==> src/rtl/mux_masters_pkg.sv <==
// mux_masters_pkg: shared command encodings, master select type and default bus widths.
package mux_masters_pkg;
  localparam logic CMD_READ  = 1'b0;
  localparam logic CMD_WRITE = 1'b1;
  localparam int DEF_ADDR_W = 32;
  localparam int DEF_DATA_W = 32;
  typedef enum logic {SEL_M1, SEL_M2} master_sel_e;
endpackage

==> src/rtl/mux_masters.sv <==
// mux_masters: two-master to one-slave req/ack mux with a transaction lock.
// MUX_MASTERS_RDATA_GATE_EN zeroes rdata toward the non-selected master; otherwise rdata is broadcast.
module mux_masters
  import mux_masters_pkg::*;
#(
  parameter int ADDR_W = DEF_ADDR_W,
  parameter int DATA_W = DEF_DATA_W
) (
  input  logic              clk,
  input  logic              rst_n,
  input  logic [1:0]        arb_master_req,
  input  logic              master_1_req,
  input  logic [ADDR_W-1:0] master_1_addr,
  input  logic              master_1_cmd,
  input  logic [DATA_W-1:0] master_1_wdata,
  input  logic              master_2_req,
  input  logic [ADDR_W-1:0] master_2_addr,
  input  logic              master_2_cmd,
  input  logic [DATA_W-1:0] master_2_wdata,
  input  logic              slave_ack,
  input  logic [DATA_W-1:0] slave_rdata,
  output logic              master_1_ack,
  output logic [DATA_W-1:0] master_1_rdata,
  output logic              master_2_ack,
  output logic [DATA_W-1:0] master_2_rdata,
  output logic              slave_req,
  output logic [ADDR_W-1:0] slave_addr,
  output logic              slave_cmd,
  output logic [DATA_W-1:0] slave_wdata
);
  logic busy, m1, m2;
  master_sel_e owner, sel;
  // Lock only while a request waits for its ack; a same-cycle ack never locks.
  always_ff @(posedge clk or negedge rst_n)
    if (!rst_n) begin
      busy  <= 1'b0;
      owner <= SEL_M1;
    end else if (slave_ack) begin
      busy <= 1'b0;
    end else if (slave_req) begin
      busy  <= 1'b1;
      owner <= sel;
    end
  always_comb begin
    sel = busy ? owner : (arb_master_req[0] ? SEL_M1 : SEL_M2);
    m1  = (busy | (|arb_master_req)) & (sel == SEL_M1);
    m2  = (busy | (|arb_master_req)) & (sel == SEL_M2);
    slave_req    = rst_n & ((m1 & master_1_req) | (m2 & master_2_req));
    slave_addr   = m1 ? master_1_addr  : m2 ? master_2_addr  : '0;
    slave_cmd    = m1 ? master_1_cmd   : m2 ? master_2_cmd   : CMD_READ;
    slave_wdata  = m1 ? master_1_wdata : m2 ? master_2_wdata : '0;
    master_1_ack = rst_n & m1 & slave_ack;
    master_2_ack = rst_n & m2 & slave_ack;
`ifdef MUX_MASTERS_RDATA_GATE_EN
    master_1_rdata = m1 ? slave_rdata : '0;
    master_2_rdata = m2 ? slave_rdata : '0;
`else
    master_1_rdata = slave_rdata;
    master_2_rdata = slave_rdata;
`endif
  end
endmodule

==> config.mk <==
export PLATFORM = ihp-sg13g2
export DESIGN_NAME = mux_masters
export DESIGN_NICKNAME = d
export VERILOG_FILES = /design/src/rtl/mux_masters_pkg.sv /design/src/rtl/mux_masters.sv
export SDC_FILE = /design/constraint.sdc
export NUM_CORES = 1
export LEC_CHECK = 0
export BUFFER_PORTS_ARGS = -buffer_cell sg13g2_buf_2
export CORE_MARGIN = 20
export CORE_UTILIZATION = 26
export CTS_CLUSTER_SIZE = 8
export DETAILED_ROUTE_END_ITERATION = 8
export GPL_ROUTABILITY_DRIVEN = 0
export PLACE_DENSITY = 0.92
export SETUP_SLACK_MARGIN = 0.4
export SKIP_CTS_REPAIR_TIMING = 1
export SYNTH_ARGS = -nofsm -noshare
export SYNTH_HDL_FRONTEND = slang
export SYNTH_SLANG_ARGS = --single-unit
==> constraint.sdc <==
create_clock -name clk -period 1.3 [get_ports clk]
set_input_delay 0.26 -clock clk [delete_from_list [all_inputs] [get_ports clk]]
set_output_delay 0.26 -clock clk [all_outputs]
set_load 0.005 [all_outputs]
Word level (Yosys, flattened, before mapping)
Index checks and enable logic that the tools add are counted.
{ "word_totals": {"register_bits": 2, "latchBits": 0, "mem_bits_rw": 0, "mem_bits_ro": 0, "elab_cells": 28, "mem_count": 0} }
{ "op_classes": {"addsub": 0, "multipliers": 0, "n_div": 0, "n_lt_le_gt_ge": 0, "eq_ne": 0, "n_shift": 0, "n_mux": 10, "bitwise_logic": 13, "n_reduce_logical": 3} }
{ "op_table": {"columns": ["operator", "count"], "rows": [
  ["$mux 32", 4],
  ["$and 1x1->1", 9],
  ["$mux 1", 6],
  ["$not 1->1", 2],
  ["$or 1x1->1", 2],
  ["$reduce_and 2->1", 1],
  ["$reduce_bool 2->1", 1],
  ["$reduce_or 2->1", 1]
]} }

Depth between registers and ports, before layout
Gate-level depths: netlist (run 1).
{ "depth": {"word_depth": 9, "mapped_depth": 6} }

Least setup slack after synthesis (run 1)
No wires, ideal clock.
{ "synth_timing": {"path_type": "input -> output", "from": "input port arb_master_req[0]", "to": "output port slave_addr[23]", "t_arrival_ns": 0.804, "required_time_ns": 1.040, "setup_slack_ns": 0.236, "stages": 6, "path_buffers": 2, "path_cell_list": "nand2b_1 > o21ai_1 > buf_8 > buf_8 > a22oi_1 > inv_1"} }
{ "synth_between": {"elab_chain_cells": 5} }
{ "synth_lines": {"columns": ["item", "line", "source"], "rows": [
  ["start, declared", "mux_masters.sv:11", "input logic [1:0] arb_master_req,"],
  ["$reduce_or 2->1 / $mux 1 (equally long branches)", "mux_masters.sv:46, mux_masters.sv:47, mux_masters.sv:45", null],
  ["$or 1x1->1 / $mux 1 (equally long branches)", "mux_masters.sv:46, mux_masters.sv:47, mux_masters.sv:45", null],
  ["$and 1x1->1 / $not 1->1 (equally long branches)", "mux_masters.sv:47, mux_masters.sv:46", null],
  ["$mux 32 / $and 1x1->1 (equally long branches)", "mux_masters.sv:49, mux_masters.sv:46", null],
  ["$mux 32 (*)", "mux_masters.sv:49", "slave_addr = m1 ? master_1_addr : m2 ? master_2_addr : '0;"],
  ["end, declared", "mux_masters.sv:27", "output logic [ADDR_W-1:0] slave_addr,"]
]} }
Every way passes the cells marked *; elsewhere a longest branch is shown, timed or not.

Worst setup path after layout (run 1)
{ "layout_timing": {"from": "input port arb_master_req[0]", "to": "output port slave_wdata[12]"} }
{ "layout_between": {"elab_chain_cells": 5} }
{ "layout_lines": {"columns": ["item", "line", "source"], "rows": [
  ["$reduce_or 2->1 / $mux 1 (equally long branches)", "mux_masters.sv:46, mux_masters.sv:47, mux_masters.sv:45", null],
  ["$or 1x1->1 / $mux 1 (equally long branches)", "mux_masters.sv:46, mux_masters.sv:47, mux_masters.sv:45", null],
  ["$and 1x1->1 / $not 1->1 (equally long branches)", "mux_masters.sv:47, mux_masters.sv:46", null],
  ["$mux 32 / $and 1x1->1 (equally long branches)", "mux_masters.sv:51, mux_masters.sv:46", null],
  ["$mux 32 (*)", "mux_masters.sv:51", "slave_wdata = m1 ? master_1_wdata : m2 ? master_2_wdata : '0;"],
  ["end, declared", "mux_masters.sv:29", "output logic [DATA_W-1:0] slave_wdata"]
]} }
Marked as above.

==> results of run 1 <==
[metal layers]
metal | part of all wire | wire length (um)
Metal2 | 0.51 | 5720
Metal4 | 0.049 | 557
Metal5 | 0 | 0
Metal3 | 0.45 | 5040
[layout by cell type, fill, tap and decap left out, drive strengths merged]
cell	count
a21oi	2
a221oi	1
a22oi	66
and2	1
buf	245
dfrbpq	2
inv	67
mux2	2
nand2	3
nand2b	3
nand3b	1
nor2	2
nor2b	1
o21ai	2
[Yosys cell counts]
cell type	count
dfrbpq_1	2
and2_1	1
mux2_1	2
nand3b_1	1
o21ai_1	2
nor2b_1	1
a22oi_1	66
nand2_1	3
buf_8	5
inv_1	67
nor2_1	2
nand2b_1	3
buf_2	7
a21oi_1	2
a221oi_1	1
buf_1	66
[per-stage QoR]
step	hold slack (ns)	util
after detailed placement	0.352	0.486
after floorplan	0.316	-
after global routing	0.240	0.540
after global placement	0.353	0.486
final	0.242	0.540
after CTS	0.240	0.492
[how the worst min path moves through the flow]
stage	start	to	depth (start not counted)
3_3_place_gp	owner$_DFFE_PN0P_	owner$_DFFE_PN0P_	1
3_5_place_dp	owner$_DFFE_PN0P_	owner$_DFFE_PN0P_	1
5_1_grt	slave_ack	busy$_DFFE_PN0P_	2
6_report	slave_ack	busy$_DFFE_PN0P_	2
2_1_floorplan	slave_ack	busy$_DFFE_PN0P_	1
4_1_cts	slave_ack	busy$_DFFE_PN0P_	2
[logic make-up after synthesis]
kind of cell,after synthesis,synth area share
muxes,2,0.0180
DFF,2,0.0485
buffers and inverters,145,0.507
AOI/OAI and AO/OA,71,0.380
and+or+nand+nor,11,0.0467
[final cells by class]
| cell class | count | area (um2) | share of cell area |
|---|---|---|---|
| Clock buffer | 3 | 43.5 | 0.0110 |
| Timing Repair Buffer | 242 | 2530 | 0.641 |
| Sequential cell | 2 | 102 | 0.0257 |
| Inverter | 67 | 367 | 0.0928 |
| Multi-Input combinational cell | 84 | 905 | 0.229 |
[power breakdown]
group	total (mW)	switching [mW]	internal, mW
logic	0.911	0.376	0.534
registers	0.115	0.0108	0.105
clock network	0.105	0.0212	0.0833
total	1.13	0.408	0.722
[sequential cells by signal (all words and copies together) (netlist names)]
name and count:
owner 1, busy 1
==> metrics, run 1 <==
outcome=complete, no violations; Worst R2R End=owner$_DFFE_PN0P_; tap cells=0; pins over their fanout limit=0; post-synthesis sequential area ratio=0.0485; family with the most delay on the worst path=buffers and inverters; Worst Max-Slew Pin Slew=0.143 ns; area leader, netlist=a22oi_1; I/O pins=301; root buf cell=buf_4; GR Util Metal4=0.00960; FMAX=783 MHz; grt Metal3 use=0.131; CORE AREA=0.00730 mm2; port bufs=204; CTS H-tree depth=1; Filler cells=409; largest net degree at the start of global routing=9; Die Ht=128 um; DR vias/cell=5.10; WL/cell=28.5 um; pwr/cell area=286 mW/mm2; Global Route Usage Sum=0.0855; Placed Instance Area=0.00355 mm2; post-route ant nets=0; first-pass GRT wire length=15,100 um; Final #Nets=569; DRC violations left=0; Setup Crit Path Kind=in -> out; DR vias=2,028; critical path data arrival time=1.02 ns; worst min-delay path category=in -> reg; DRT Pass-1 Iters=4; DRT iter0 DRCs=73; global-route Metal2 utilization=0.212; syn avg cell area=8.76 um2; share of layout cells above drive strength 1=0.590; DP HPWL=10,100 um; pre-CTS setup slack=-0.00450 ns; crit path to=slave_wdata[12]; Critical R2R Launch=busy$_DFFE_PN0P_; Worst Path Required=1.04 ns; Core Rows=22; critical path depth in cells=9; Critical Path, Cell by Cell=buf_16, nand2b_1, o21ai_1, buf_8, buf_16, buf_8, a22oi_1, inv_1, buf_2; Post-Route WL=11,300 um; final hold vios=0; Syn Std Cell Area=0.00202 mm2; Finished Cell Area=0.00395 mm2; PnR Total Power=1.13 mW; Slew HR=0.943; ANT cells=0; Final min period=1.28 ns; #FFs+latches synth=2; crit path launch type=input pin; endpoints failing setup=0; vias in the first global route=1,979; die width=128 um; Slew Viols, Final=0; Tcrit/Tclk final=0.983; crit path buf inv count=6; RSZ-0062 raised after global routing=true; Clock Sinks=2; die area=0.0164 mm2; Syn-to-layout area delta=95.2%; VDD IR max=3.06 mV; top post-synthesis cells by area=a22oi_1 35%, buf_1 24%, inv_1 18%; clock latency on the worst-skew pair=0.15 ns; antenna violations before repair=0; syn nets=400; Yosys chip area=0.00202 mm2; Finished Layout Cells=398; GR peak layer=Metal2; Max Cap Viol=0; Mapped Cells=231; setup ws final=0.0223 ns; cell count of the worst reg-to-reg path=4; Synth warnings=1; CP Capture Type=output pin; CTS clock-pin slew for the worst setup and hold paths=0.02 ns; setup_tns=0 ns; Starting Density=0.277; clk buf depth=2; Overflow after GRT=0; crit-path max FO=8; share of the synthesized area in the top cell type=0.354; Worst path max stage delay=0.14 ns; TritonCTS clock tree=built; total CTS buffers=3; Netlist cell types=16; Placed Instances=384; slowest library cell on the worst path=o21ai_1; reg2reg setup slack=0.52 ns; Final Skew=0.000454 ns; Worst Setup SP=arb_master_req[0]; P_leak=255 nW
Note: power is estimated with default switching activity, not from simulation.
==> run 2, diff against run 1 <==
--- a/config.mk
+++ b/config.mk
@@ -12,6 +12,7 @@
 export DETAILED_ROUTE_END_ITERATION = 8
 export GPL_ROUTABILITY_DRIVEN = 0
 export PLACE_DENSITY = 0.92
+export RECOVER_POWER = 25
 export SETUP_SLACK_MARGIN = 0.4
 export SKIP_CTS_REPAIR_TIMING = 1
 export SYNTH_ARGS = -nofsm -noshare
==> metrics, run 2 (same netlist as run 1, synthesis figures left out) <==
outcome=complete, no violations; crit-path max FO=8 (unchanged); top flop regs=busy (1), owner (1); CTS clock-pin slew for the worst setup and hold paths=0.02 ns (about the same); Worst Path Required=1.04 ns (about the same); Die Ht=128 um (unchanged); Max Cap Viol=0 (unchanged); pwr/cell area=287 mW/mm2 (about the same); total CTS buffers=3 (unchanged); slowest library cell on the worst path=o21ai_1; DRT iter0 DRCs=72 (-1.4%); Tcrit/Tclk final=0.983 (about the same); Final min period=1.28 ns (+0.000120 ns); Final #Nets=569 (unchanged); CTS H-tree depth=1 (unchanged); Starting Density=0.277 (unchanged); TritonCTS clock tree=built; tap cells=0 (unchanged); vias in the first global route=1,979 (unchanged); antenna violations before repair=0 (unchanged); die area=0.0164 mm2 (unchanged); Final Skew=0.000454 ns (-0.000000708 ns); post-route ant nets=0 (unchanged); Post-Route WL=11,300 um (about the same); Overflow after GRT=0 (unchanged); family with the most delay on the worst path=buffers and inverters; Syn-to-layout area delta=95.1% (about the same); WL/cell=28.5 um (about the same); clk buf depth=2 (unchanged); root buf cell=buf_4; ANT cells=0 (unchanged); RSZ-0062 raised after global routing=true; Clock Sinks=2 (unchanged); endpoints failing setup=0 (unchanged); worst min-delay path category=in -> reg; CORE AREA=0.00730 mm2 (unchanged); pins over their fanout limit=0 (unchanged); DR vias/cell=5.09 (-0.15%); clock latency on the worst-skew pair=0.15 ns (about the same); DRT Pass-1 Iters=4 (unchanged); port bufs=204 (unchanged); Slew HR=0.943 (unchanged); crit path launch type=input pin; die width=128 um (unchanged); first-pass GRT wire length=15,100 um (unchanged); I/O pins=301 (unchanged); CP Capture Type=output pin; P_leak=255 nW (about the same); Core Util, Final=0.540 (about the same); Global Route Usage Sum=0.0855 (unchanged); VDD IR max=3.06 mV (about the same); Core Rows=22 (unchanged); share of layout cells above drive strength 1=0.588 (-0.00251); Slew Viols, Final=0 (unchanged); Worst path max stage delay=0.14 ns (about the same); largest net degree at the start of global routing=9 (unchanged); crit path buf inv count=6 (unchanged); most frequent cells in the layout=209 x buf_2, 66 x inv_1, 66 x a22oi_1, 16 x buf_1; final hold vios=0 (unchanged); critical path data arrival time=1.02 ns (about the same); Worst Max-Slew Pin Slew=0.143 ns (-0.00000215 ns); Finished Layout Cells=398 (unchanged); Critical Path, Cell by Cell=buf_16, nand2b_1, o21ai_1, buf_8, buf_16, buf_8, a22oi_1, inv_1, buf_2; Placed Instances=384 (unchanged); DR vias=2,025 (-0.15%); DP HPWL=10,100 um (unchanged); Setup Crit Path Kind=in -> out; leading cell type in the layout, fill and taps excluded=buf_2; DRC violations left=0 (unchanged); FMAX=783 MHz (about the same); Filler cells=410 (+0.24%)
[run 2: changes by cell type in the layout (fill, tap and decap cells not counted)]
cell   change
buf_1      +1
buf_2      -1
[run 2: through the flow]
step / setup TNS [ns] / setup WS, ns / hold slack [ns] / instance area [um2] / total power [mW]
finish: 0 / 0.0222 / 0.241 / 3950 / 1.13
global route: -1.30 / -0.0474 / 0.240 / 3950 / 1.21
CTS: -4.13 / -0.139 / 0.240 / 3590 / 1.01
detailed placement: -0.00450 / -0.00450 / 0.352 / 3550 / 0.898
global placement: 0 / 0.0209 / 0.353 / 3550 / 0.875
floorplan: 0 / 0.237 / 0.316 / 2030 / 0.482
[run 2: per-layer routing]
layer,track usage,wire length [um],vias to the layer above
Metal2,0.212,5730,895
Metal3,0.131,5050,99
Metal1,-,-,1031
Metal5,0,0,-
Metal4,0.00960,549,0
[run 2: worst paths after layout]
check,slack (ns),cells past startpoint,to,start
max in group asynchronous,0.92,1,busy$_DFFE_PN0P_,rst_n
worst min register to register,0.34,1,owner$_DFFE_PN0P_,owner$_DFFE_PN0P_
worst max register to register,0.52,4,owner$_DFFE_PN0P_,busy$_DFFE_PN0P_
worst min-delay path,0.24,2,busy$_DFFE_PN0P_,slave_ack
worst max-delay path,0.02,9,slave_wdata[12],arb_master_req[0]
min in group asynchronous,0.36,1,owner$_DFFE_PN0P_,rst_n
[run 2: where the power goes]
part | total [mW] | internal, mW | switching (mW)
Clock | 0.105 | 0.0833 | 0.0212
Combinational | 0.911 | 0.534 | 0.376
Sequential | 0.116 | 0.105 | 0.0110
Total | 1.13 | 0.722 | 0.409
[run 2: area by class of cell]
type | count | area (um2) | area share
Timing Repair Buffer | 242 | 2530 | 0.641
Multi-Input combinational cell | 84 | 905 | 0.229
Inverter | 67 | 367 | 0.0929
Sequential cell | 2 | 102 | 0.0257
Clock buffer | 3 | 43.5 | 0.0110
==> run 3, diff against run 2 <==
--- a/config.mk
+++ b/config.mk
@@ -5,9 +5,11 @@
 export SDC_FILE = /design/constraint.sdc
 export NUM_CORES = 1
 export LEC_CHECK = 0
+export ABC_AREA = 1
 export BUFFER_PORTS_ARGS = -buffer_cell sg13g2_buf_2
+export CAP_MARGIN = 25
 export CORE_MARGIN = 20
-export CORE_UTILIZATION = 26
+export CORE_UTILIZATION = 29
 export CTS_CLUSTER_SIZE = 8
 export DETAILED_ROUTE_END_ITERATION = 8
 export GPL_ROUTABILITY_DRIVEN = 0
==> metrics, run 3 <==
outcome=complete, no violations; Worst R2R End=owner$_DFFE_PN0P_; area leader, netlist=o21ai_1; worst min-delay path category=in -> reg; Overflow after GRT=0 (unchanged); Final Skew=0.000194 ns (-0.000260 ns); Clock Sinks=2 (unchanged); DRC violations left=0 (unchanged); crit-path max FO=5 (-3); crit path launch type=flip-flop; share of layout cells above drive strength 1=0.585 (-0.00316); Post-Route WL=11,700 um (+3.4%); Critical R2R Launch=busy$_DFFE_PN0P_; cell count of the worst reg-to-reg path=11 (+7); syn nets=465 (+16%); Critical Path, Cell by Cell=nor2_2, nand2_2, nand2_2, buf_1, buf_8, nand2_2, a21oi_2, buf_2; predominant post-synthesis flop cell=dfrbpq_1; main combinational cell family by area after synthesis=buffers and inverters; Simple-Gate Fraction of Synth Area=0.253 (+0.207); Die Ht=131 um (+1.9%); top post-synthesis cells by area=o21ai_1 25%, nand2_1 21%, buf_1 20%; post-synthesis mux area share=0 (-0.0180); Final #Nets=631 (+11%); crit path to=slave_req; share of the synthesized area in the top cell type=0.251 (-0.103); TritonCTS clock tree=built; family with the most delay on the worst path=buffers and inverters; Netlist cell types=16 (unchanged); Fin Hold WS=0.265 ns (+0.0240 ns); ANT cells=0 (unchanged); pwr/cell area=236 mW/mm2 (-18%); DR vias=2,173 (+7.3%); WL Metal4=107 um (-81%); #FFs+latches synth=2 (unchanged); Compound-Gate Fraction of Synth Area=0.255 (-0.125); Worst Setup SP=busy$_DFFE_PN0P_; CTS H-tree depth=1 (unchanged); first-pass GRT wire length=15,800 um (+4.3%); die width=131 um (+1.9%); die area=0.0171 mm2 (+3.9%); P_leak=262 nW (+2.9%); most used cell, CP=nand2_2; Tcrit/Tclk final=0.962 (-0.0211); WL/cell=25.5 um (-11%); pins over their fanout limit=0 (unchanged); Worst Path Required=1.04 ns (about the same); reg2reg setup slack=0.20 ns (-0.32 ns); clk buf depth=2 (unchanged); Worst path max stage delay=0.19 ns (+0.05 ns); largest net degree at the start of global routing=9 (unchanged); leading cell type in the layout, fill and taps excluded=buf_2; crit path buf inv count=3 (-3); post-synthesis sequential area ratio=0.0411 (-0.00743); root buf cell=buf_4; Filler cells=467 (+14%); most frequent cell after synthesis=nand2_1; Global Route Usage Sum=0.0839 (-0.00151); vias in the first global route=2,217 (+12%); port bufs=204 (unchanged); Slew Viols, Final=0 (unchanged); DRT Pass-1 Iters=4 (unchanged); WL Metal2=6330 um (+10%); Max Cap Viol=0 (unchanged); critical path depth in cells=8 (-1); CTS clock-pin slew for the worst setup and hold paths=0.02 ns (about the same); Core Rows=23 (+4.5%); post-synthesis xor/xnor area fraction=0 (unchanged); top flop regs=busy (1), owner (1); Starting Density=0.304 (+0.0272); setup_tns=0 ns (unchanged); Setup Crit Path Kind=reg -> out; clock latency on the worst-skew pair=0.15 ns (about the same); Final min period=1.25 ns (-0.0274 ns); most frequent cells in the layout=208 x buf_2, 69 x inv_1, 66 x o21ai_1, 42 x nand2_1, 31 x nand2_2; RSZ-0062 raised after global routing=true; endpoints failing setup=0 (unchanged); VDD IR max=2.93 mV (-4.2%); CORE AREA=0.00785 mm2 (+7.4%); Worst Max-Slew Pin Slew=0.142 ns (-0.000668 ns); Synth warnings=1 (unchanged); DRT iter0 DRCs=135 (+88%); Slew HR=0.943 (about the same); final hold vios=0 (unchanged); Syn Std Cell Area=0.00239 mm2 (+18%); syn avg cell area=8.06 um2 (-8.0%); DR vias/cell=4.72 (-7.2%); slowest library cell on the worst path=dfrbpq_2; antenna violations before repair=0 (unchanged); I/O pins=301 (unchanged); Mapped Cells=296 (+28%); CP Capture Type=output pin; FMAX=800 MHz (+2.2%); critical path data arrival time=0.99 ns (-0.03 ns); total CTS buffers=3 (unchanged); tap cells=0 (unchanged); WL Metal3=5280 um (+4.6%); DP HPWL=10,200 um (+0.67%); PnR Total Power=1.02 mW (-10%); Syn-to-layout area delta=80.5%; Post-synth top cells=70 x nand2_1, 69 x inv_1, 66 x o21ai_1; post-route ant nets=0 (unchanged)
run 3: cell types whose count changed after synthesis, sizes merged, moves of 2 or more:
cell    delta
a22oi     -66
mux2       -2
nand2     +70
nand2b     -3
inv        +3
o21ai     +64
run 3: through the flow:
stage,util,std cells,cell area (um2),setup slack (ns)
after floorplan,-,296,2420,0.340
after global placement,0.499,449,3910,0.0747
after detailed placement,0.499,449,3910,0.0443
after CTS,0.504,452,3960,-0.0208
after global routing,0.549,460,4310,-0.00424
final,0.549,460,4310,0.0496
run 3: cell type report:
type	instances	area, um2	area share
Multi-Input combinational cell	146	1330	0.308
Inverter	70	386	0.0898
Timing Repair Buffer	239	2450	0.569
Sequential cell	2	99.8	0.0232
Clock buffer	3	43.5	0.0101
run 3: worst min-delay path by stage:
stage | endpoint | cells after the start | from | slack, ns
6_report | busy$_DFFE_PN0P_ | 2 | slave_ack | 0.27
5_1_grt | busy$_DFFE_PN0P_ | 2 | slave_ack | 0.27
4_1_cts | busy$_DFFE_PN0P_ | 2 | slave_ack | 0.26
3_5_place_dp | owner$_DFFE_PN0P_ | 2 | owner$_DFFE_PN0P_ | 0.29
3_3_place_gp | owner$_DFFE_PN0P_ | 2 | owner$_DFFE_PN0P_ | 0.29
2_1_floorplan | owner$_DFFE_PN0P_ | 2 | owner$_DFFE_PN0P_ | 0.28
run 3: metal layers:
metal,GRT usage,share of wire
Metal5,0,0
Metal4,0.000274,0.0091
Metal3,0.144,0.45
Metal2,0.197,0.54
run 3: power breakdown:
part           internal [mW]  total [mW]  switching [mW]
logic                  0.453       0.805           0.352
clock network         0.0834       0.106          0.0227
registers             0.0991       0.105         0.00572
total                  0.635        1.02           0.380
run 3: worst register-to-register path, stage by stage, from the launching register on:
cell      delay [ns]
dfrbpq_2        0.19
nor2_2          0.08
nand2_2         0.06
nand2_2         0.10
buf_1           0.12
buf_8           0.09
nand2_2         0.05
buf_1           0.07
nand2_1         0.04
nand3_1         0.10
nand2_1         0.05
nand2_1         0.04
run 3: kinds of logic (layout without fill, tap and decap cells):
| kind of cell | count (synthesis) | in the layout |
|---|---|---|
| simple gates | 79 | 79 |
| flops | 2 | 2 |
| buf+inv | 148 | 312 |
| compound gates | 67 | 67 |
